[src/rtl/multicycle_execute_unit.sv]
// Multicycle MIPS-subset execute unit: each accepted instruction walks IDLE->DECODE->EXECUTE->WRITEBACK
// against an internal register file that resets to R[i]=i, exposing registered operand/result buses.
module multicycle_execute_unit #(
    parameter int DATA_W = 32,
    parameter int NREGS  = 32
) (
    input  logic              CLK,
    input  logic              RST_N,
    input  logic [31:0]       instr,
    input  logic              instr_valid,
    output logic              instr_ready,
    output logic [DATA_W-1:0] busA,
    output logic [DATA_W-1:0] busB,
    output logic [DATA_W-1:0] busW,
    output logic              done,
    output logic              ovf,
    output logic              illegal
);
    localparam int IDXW = (NREGS > 1) ? $clog2(NREGS) : 1;

    typedef enum logic [1:0] {IDLE, DECODE, EXECUTE, WRITEBACK} state_t;
    typedef enum logic [2:0] {OP_ADD, OP_SUB, OP_AND, OP_OR, OP_SLT, OP_ILL} op_t;

    state_t            r_state;
    op_t               r_op;
    logic [31:0]       r_instr;
    logic [4:0]        r_dest;
    logic              r_ready;
    logic              r_done;
    logic              r_ovf;
    logic              r_illegal;
    logic [DATA_W-1:0] r_busA;
    logic [DATA_W-1:0] r_busB;
    logic [DATA_W-1:0] r_busW;
    logic [DATA_W-1:0] r_regs [NREGS];

    logic [5:0]        w_opcode;
    logic [5:0]        w_funct;
    logic [4:0]        w_rs;
    logic [4:0]        w_rt;
    logic [4:0]        w_rd;
    logic [15:0]       w_imm;
    logic [DATA_W-1:0] w_imm_sx;
    logic [DATA_W-1:0] w_imm_zx;
    logic              w_rs_ok;
    logic              w_rt_ok;
    logic              w_rd_ok;
    logic [DATA_W-1:0] w_rs_val;
    logic [DATA_W-1:0] w_rt_val;
    op_t               w_op;
    logic [4:0]        w_dest;
    logic [DATA_W-1:0] w_opb;
    logic [DATA_W-1:0] w_sum;
    logic [DATA_W-1:0] w_diff;
    logic [DATA_W-1:0] w_result;
    logic              w_ovf;
    logic              w_unused;

    assign w_opcode = r_instr[31:26];
    assign w_rs     = r_instr[25:21];
    assign w_rt     = r_instr[20:16];
    assign w_rd     = r_instr[15:11];
    assign w_funct  = r_instr[5:0];
    assign w_imm    = r_instr[15:0];
    assign w_unused = ^r_instr[10:6];

    // Extend to 64 bits first, then truncate, so narrow datapaths keep the low bits of the extended value.
    assign w_imm_sx = DATA_W'({{48{w_imm[15]}}, w_imm});
    assign w_imm_zx = DATA_W'({48'd0, w_imm});

    assign w_rs_ok  = int'({27'd0, w_rs}) < NREGS;
    assign w_rt_ok  = int'({27'd0, w_rt}) < NREGS;
    assign w_rd_ok  = int'({27'd0, w_rd}) < NREGS;
    assign w_rs_val = (w_rs != 5'd0 && w_rs_ok) ? r_regs[w_rs[IDXW-1:0]] : '0;
    assign w_rt_val = (w_rt != 5'd0 && w_rt_ok) ? r_regs[w_rt[IDXW-1:0]] : '0;

    always_comb begin
        w_op   = OP_ILL;
        w_dest = w_rt;
        w_opb  = w_imm_zx;
        if (w_opcode == 6'h00) begin
            w_dest = w_rd;
            w_opb  = w_rt_val;
            case (w_funct)
                6'h20:   w_op = OP_ADD;
                6'h22:   w_op = OP_SUB;
                6'h24:   w_op = OP_AND;
                6'h25:   w_op = OP_OR;
                6'h2A:   w_op = OP_SLT;
                default: w_op = OP_ILL;
            endcase
            if (!(w_rs_ok && w_rt_ok && w_rd_ok)) w_op = OP_ILL;
        end else begin
            case (w_opcode)
                6'h08:   begin w_op = OP_ADD; w_opb = w_imm_sx; end
                6'h0C:   w_op = OP_AND;
                6'h0D:   w_op = OP_OR;
                default: w_op = OP_ILL;
            endcase
            if (!(w_rs_ok && w_rt_ok)) w_op = OP_ILL;
        end
    end

    assign w_sum  = r_busA + r_busB;
    assign w_diff = r_busA - r_busB;

    always_comb begin
        w_result = '0;
        w_ovf    = 1'b0;
        case (r_op)
            OP_ADD: begin
                w_result = w_sum;
                w_ovf    = (r_busA[DATA_W-1] == r_busB[DATA_W-1]) && (w_sum[DATA_W-1] != r_busA[DATA_W-1]);
            end
            OP_SUB: begin
                w_result = w_diff;
                w_ovf    = (r_busA[DATA_W-1] != r_busB[DATA_W-1]) && (w_diff[DATA_W-1] != r_busA[DATA_W-1]);
            end
            OP_AND:  w_result = r_busA & r_busB;
            OP_OR:   w_result = r_busA | r_busB;
            OP_SLT:  w_result = {{(DATA_W-1){1'b0}}, ($signed(r_busA) < $signed(r_busB))};
            default: w_result = '0;
        endcase
    end

    always_ff @(posedge CLK or negedge RST_N) begin
        if (!RST_N) begin
            r_state   <= IDLE;
            r_op      <= OP_ILL;
            r_instr   <= '0;
            r_dest    <= '0;
            r_ready   <= 1'b0;
            r_done    <= 1'b0;
            r_ovf     <= 1'b0;
            r_illegal <= 1'b0;
            r_busA    <= '0;
            r_busB    <= '0;
            r_busW    <= '0;
        end else begin
            r_done <= 1'b0;
            case (r_state)
                IDLE: begin
                    if (instr_valid && r_ready) begin
                        r_instr <= instr;
                        r_ready <= 1'b0;
                        r_state <= DECODE;
                    end else begin
                        r_ready <= 1'b1;
                    end
                end
                DECODE: begin
                    r_busA  <= w_rs_val;
                    r_busB  <= w_opb;
                    r_op    <= w_op;
                    r_dest  <= w_dest;
                    r_state <= EXECUTE;
                end
                EXECUTE: begin
                    r_busW    <= w_result;
                    r_ovf     <= w_ovf;
                    r_illegal <= (r_op == OP_ILL);
                    r_state   <= WRITEBACK;
                end
                WRITEBACK: begin
                    r_done  <= 1'b1;
                    r_ready <= 1'b1;
                    r_state <= IDLE;
                end
                default: r_state <= IDLE;
            endcase
        end
    end

    always_ff @(posedge CLK or negedge RST_N) begin
        if (!RST_N) begin
            for (int unsigned i = 0; i < unsigned'(NREGS); i++) begin
                r_regs[i] <= DATA_W'(i);
            end
        end else if (r_state == WRITEBACK && r_op != OP_ILL && r_dest != 5'd0) begin
            r_regs[r_dest[IDXW-1:0]] <= r_busW;
        end
    end

    assign instr_ready = r_ready;
    assign busA        = r_busA;
    assign busB        = r_busB;
    assign busW        = r_busW;
    assign done        = r_done;
    assign ovf         = r_ovf;
    assign illegal     = r_illegal;
endmodule

[config.mk]
export PLATFORM = ihp-sg13g2
export DESIGN_NAME = multicycle_execute_unit
export DESIGN_NICKNAME = d
export VERILOG_FILES = /design/src/rtl/multicycle_execute_unit.sv
export SDC_FILE = /design/constraint.sdc
export NUM_CORES = 2
export LEC_CHECK = 0
export BUFFER_PORTS_ARGS = -buffer_cell sg13g2_buf_4
export CORE_MARGIN = 22
export CORE_UTILIZATION = 25
export CTS_BUF_LIST = sg13g2_buf_8
export CTS_CLUSTER_SIZE = 6
export DETAILED_ROUTE_END_ITERATION = 10
export GPL_TIMING_DRIVEN = 1
export PLACE_DENSITY = 0.45
export SYNTH_ARGS = -nofsm -noshare
export SYNTH_HDL_FRONTEND = slang
export SYNTH_SLANG_ARGS = --single-unit
[constraint.sdc]
create_clock -name CLK -period 2.96 [get_ports CLK]
set_input_delay 0.444 -clock CLK [delete_from_list [all_inputs] [get_ports CLK]]
set_output_delay 0.444 -clock CLK [all_outputs]
set_load 0.005 [all_outputs]
==> impl.org <==
** Global route
- Vias in the first global route :: 46.8k
- Summed over all layers, the global routing overflow is 0.
- Global-route usage over all layers :: 8.02%
- Global-route wire length before repair :: 453 mm
- Maximum number of pins on one net before global-route repair :: 17
- Antenna violations before repair :: 8

** Yosys
- Area leader, netlist :: sg13g2_dfrbpq_1
- The cell count after synthesis came out at 5020.
- Net count of the mapped netlist :: roughly 5.1k
- Ranked by total cell area, the synthesized netlist is headed by sg13g2_dfrbpq_1, sg13g2_mux4_1, sg13g2_mux2_1, sg13g2_buf_1, sg13g2_o21ai_1.
- Number of unique standard cell types used by synthesis :: 34
- Avg Cell Area, Syn :: around 23 µm²
- Flops & latches, synth :: roughly 1.1k
- Count of synthesis-stage warnings from yosys :: 1
- Summed over its instances, the top area cell type makes up 48.7% of the synthesized netlist area.
- Of the synthesized area, sequential elements account for 48.7%.
- The mapped netlist covers approximately 0.11 mm².

** STA
- The final critical path takes up 93.7% of the cycle.
- The final hold violation count is 0.
- After layout, the minimum clock period comes to 2.77 ns.
- The worst pin sits at a relative slew slack of 61.7%.
- Setup violations remaining at the end of the flow were counted as 0.
- The number of max-fanout violations in the final report is 1.
- For this run, the top clock speed supported by timing is between 300 and 400 MHz.
- The final max-slew violation count is 0.
- The clock arrives with 0.0674 ns of skew.
- For the pin with the worst max-slew slack, the measured transition is 0.962 ns.

** Worst setup path
- The worst setup path is captured at a register.
- The critical path is of the reg2reg type.
- Max FO, Critical Path :: 6
- Required @ worst endpoint :: 3.38 ns
- Source of the worst register-to-register timing path :: busB[0]
- Cell family contributing the most delay on the critical path :: compound AO/OA/AOI/OAI gates
- Dominant cell type by count on the critical path :: sg13g2_a221oi_1
- Flop-to-flop setup slack :: 0.19 ns
- The critical path contains buffers and inverters numbering 2 combined.
- Arrival time of data at the critical path endpoint :: 3.20 ns
- Reg2Reg Capture Point :: busW[31]
- Kind of start point of the critical path :: register
- Delay of the slowest cell on the worst path :: approximately 0.28 ns
- Walking the worst path, the cells encountered are nand2b_1, a221oi_1, nor3_1, a221oi_1, buf_2, a21oi_2, a221oi_1, buf_2, nor4_1, or4_1, a221oi_1, o21ai_1, a21oi_2, xnor2_1, a221oi_1, a21oi_2.
- Critical path's slowest cell :: sg13g2_a221oi_1
- Worst reg2reg path depth :: 16
- In this run the number of cells on the critical path is 16.

** Die
- The initial utilization of the core area, before any placement, comes to 25.1%.
- Die W :: 720 µm
- Number of placed I/O pins :: 135
- The flow inserted 0 tap cells.
- Cell Rows :: 178
- Area enclosed by the die boundary :: 0.518 mm²
- The floorplan step defined a core boundary enclosing 0.454 mm².
- The die is approximately 700 µm tall.

** Placement
- In this run the tool buffered the top-level ports with 134 buffer cells.
- After legalization and detailed placement, the total HPWL measured 252 mm.
- At the end of routability-driven placement, the weighted congestion stood at between 0.4 and 0.5.
- Once placement finished, the instance area stood at between 0.1 and 0.15 mm².

** Status
- Failing checks :: max-fanout violations
- The run finished, with violations left.

** Clocking
- After clock tree synthesis, the clock-pin slew on the worst setup and hold paths is 0.03 ns.
- CTS tree :: built
- In this run the number of H-tree levels came out at 5.
- For the worst-skew pair, the clock arrives at the later sink with an insertion delay of about 0.56 ns.
- Inserted Clock Buffers :: around 240
- Clock tree synthesis selected as its root buffer the cell sg13g2_buf_8.
- Counting every sink on the clock net gives 1134.
- Clock Tree Buf Depth :: 4

** Min path
- End point of the most critical hold path :: illegal
- Hold path startpoint :: illegal
- The path class of the tightest hold or removal check is reg2reg.
- Worst hold stages :: 2

** Route
- Number of optimization iterations in the first detailed-route pass :: 5
- Detailed routing placed a total of ~160 mm of wire on Metal3.
- In the final routing, the length of wire on Metal2 measures 158 mm.
- Across all layers, the routed design uses 44.1k vias.
- In the routed layout, each cell is associated on average with a via count of 7.66.
- The detailed router finished its first iteration with 2538 violations.
- Total Metal4 wirelength after detailed routing :: 7.52 mm
- Routed len/inst :: 57.3 µm
- After detailed routing, the number of remaining DRC violations is 0.
- Once detail routing completed, the nets flagged for antenna violations numbered 0.
- The routed design has 330 mm of wire.

** Power
- The worst-case IR drop observed on VDD is 18.1 mV.
- Leakage dissipation :: 21300 nW
- Dividing total power by cell area gives a power density of approximately 440 mW/mm².
- Overall power consumption after layout is estimated at between 0.05 and 0.06 W.

** Layout
- Area growth from synthesis to final layout :: 9.96%
- Of the cells placed in the final design, the portion with a size suffix greater than 1 is 10.6%.
- In the final design database the tool counted 5796 nets.
- Area of all placed cells without fillers :: 0.126 mm²

** Run
- Count of maximum capacitance violations :: 0
==> power by group <==
group | internal [W] | switching, W | total [W]
Clock | 0.00599 | 0.00456 | 0.0106
Combinational | 0.0112 | 0.00930 | 0.0205
Sequential | 0.0230 | 0.00157 | 0.0245
==> synth_stat cells <==
master,number
sg13g2_inv_1,204
sg13g2_nor3_1,35
sg13g2_nand3_1,44
sg13g2_and3_1,7
sg13g2_or2_1,25
sg13g2_a21o_1,31
sg13g2_a221oi_1,42
sg13g2_nor2_1,139
sg13g2_buf_8,8
sg13g2_buf_4,8
sg13g2_mux4_1,552
sg13g2_nor2b_1,28
sg13g2_a22oi_1,144
sg13g2_inv_2,1
sg13g2_a21oi_2,7
sg13g2_or3_1,8
sg13g2_nor2b_2,1
sg13g2_or4_1,1
sg13g2_dfrbpq_1,1134
sg13g2_nor3_2,1
sg13g2_mux2_1,988
sg13g2_xor2_1,12
sg13g2_and2_1,33
sg13g2_buf_2,26
sg13g2_buf_1,591
sg13g2_nand3b_1,9
sg13g2_nand2_1,370
sg13g2_a21oi_1,146
sg13g2_xnor2_1,16
sg13g2_nor4_1,7
sg13g2_nand2b_1,51
sg13g2_nand4_1,3
sg13g2_and4_1,1
sg13g2_o21ai_1,347
==> cell usage in the layout (no fill, tap or decap), types with 2 or more instances in the layout <==
master                netlist  routed
sg13g2_nor3_1              35      34
sg13g2_and3_1               7       7
sg13g2_nand4_1              3       3
sg13g2_or3_1                8       8
sg13g2_a21oi_1            146     145
sg13g2_nor3_2               1       2
sg13g2_a22oi_1            144     144
sg13g2_buf_4                8     191
sg13g2_xnor2_1             16      16
sg13g2_buf_2               26     145
sg13g2_dfrbpq_1          1134    1134
sg13g2_a221oi_1            42      42
sg13g2_and2_1              33      33
sg13g2_nor4_1               7       7
sg13g2_xor2_1              12      12
sg13g2_dlygate4sd3_1        0      34
sg13g2_a21o_1              31      31
sg13g2_nor2_1             139     138
sg13g2_mux2_1             988     988
sg13g2_buf_8                8     259
sg13g2_nand3_1             44      44
sg13g2_buf_1              591     745
sg13g2_mux4_1             552     552
sg13g2_inv_1              204     206
sg13g2_nand2b_1            51      51
sg13g2_nand2_1            370     370
sg13g2_nand3b_1             9       9
sg13g2_a21oi_2              7       8
sg13g2_nor2b_1             28      28
sg13g2_o21ai_1            347     347
sg13g2_or2_1               25      25
==> timing repair <==
action / 4_1_cts / 5_1_grt
endpoints found under the setup margin: 1 / 12
pin swaps: 1 / 2
hold buffers: 26 / 8
gates cloned: 0 / 0
endpoints found under the hold margin: 26 / 8
gates resized for setup: 0 / 3
setup buffers: 0 / 7
==> worst reg2reg max path, stage by stage, from the launching register on <==
cell,delay (ns)
sg13g2_dfrbpq_1,0.24
sg13g2_nand2b_1,0.16
sg13g2_a221oi_1,0.28
sg13g2_nor3_1,0.16
sg13g2_a221oi_1,0.17
sg13g2_buf_2,0.13
sg13g2_a21oi_2,0.08
sg13g2_a221oi_1,0.17
sg13g2_buf_2,0.14
sg13g2_nor4_1,0.06
sg13g2_or4_1,0.24
sg13g2_a221oi_1,0.20
sg13g2_o21ai_1,0.17
sg13g2_a21oi_2,0.13
sg13g2_xnor2_1,0.09
sg13g2_a221oi_1,0.17
sg13g2_a21oi_2,0.05
==> how the worst max path moves through the flow <==
stage                       start        to  slack (ns)
after floorplan           busA[0]  busW[31]        0.62
after global placement    busB[0]  busW[31]      -0.009
after CTS                 busB[0]  busW[31]       0.004
after detailed placement  busA[0]  busW[31]        0.02
after global routing      busA[0]  busW[19]       -0.01
final                     busB[0]  busW[31]        0.19
==> cell type report <==
class / instances / area, µm²
Fill cell: 29500 / 329000
Sequential cell: 1134 / 55600
Multi-Input combinational cell: 3048 / 52700
Timing Repair Buffer: 1133 / 10500
Clock buffer: 241 / 5680
Inverter: 205 / 1120
Clock inverter: 3 / 21.8
Antenna cell: 1 / 5.44
==> layer usage <==
layer	part of all wire (%)	vias to the layer above	global-route usage (%)
Metal1	-	21400	-
Metal2	48	21900	17.6
Metal3	50	867	14.5
Metal4	2.3	20	0.205
Metal5	0.16	-	0.0376
==> per-stage QoR <==
step | hold WS, ns | util, % | setup slack (ns) | TNS, ns | std cells
global placement | 0.275 | 26.2 | -0.00867 | -0.00867 | 5479
detailed placement | 0.280 | 26.2 | 0.0183 | 0 | 5479
finish | 0.287 | 27.6 | 0.188 | 0 | 5765
global route | 0.0564 | 27.6 | -0.0114 | -0.0114 | 5764
CTS | 0.000755 | 27.6 | 0.00354 | 0 | 5749
floorplan | 0.263 | - | 0.618 | 0 | 5020
==> flip-flops by register name, summed over array words and instances, names as in the netlist <==
register,count
r_op,3
busB,32
done,1
r_dest,5
busW,32
ovf,1
r_state,2
r_instr,32
instr_ready,1
r_regs,992
busA,32
illegal,1
==> logic make-up (layout without fill, tap and decap cells) <==
group           after synthesis  count (layout)  synth area share [%]
flops                      1134            1134                  48.7
buf+inv                     838            1582                  5.21
xor+xnor                     28              28                 0.356
other cells                   0               1                     0
simple gates                763             763                  5.37
compound gates              717             717                  6.26
mux                        1540            1540                  34.1
Power figures use the tool's default switching activity.
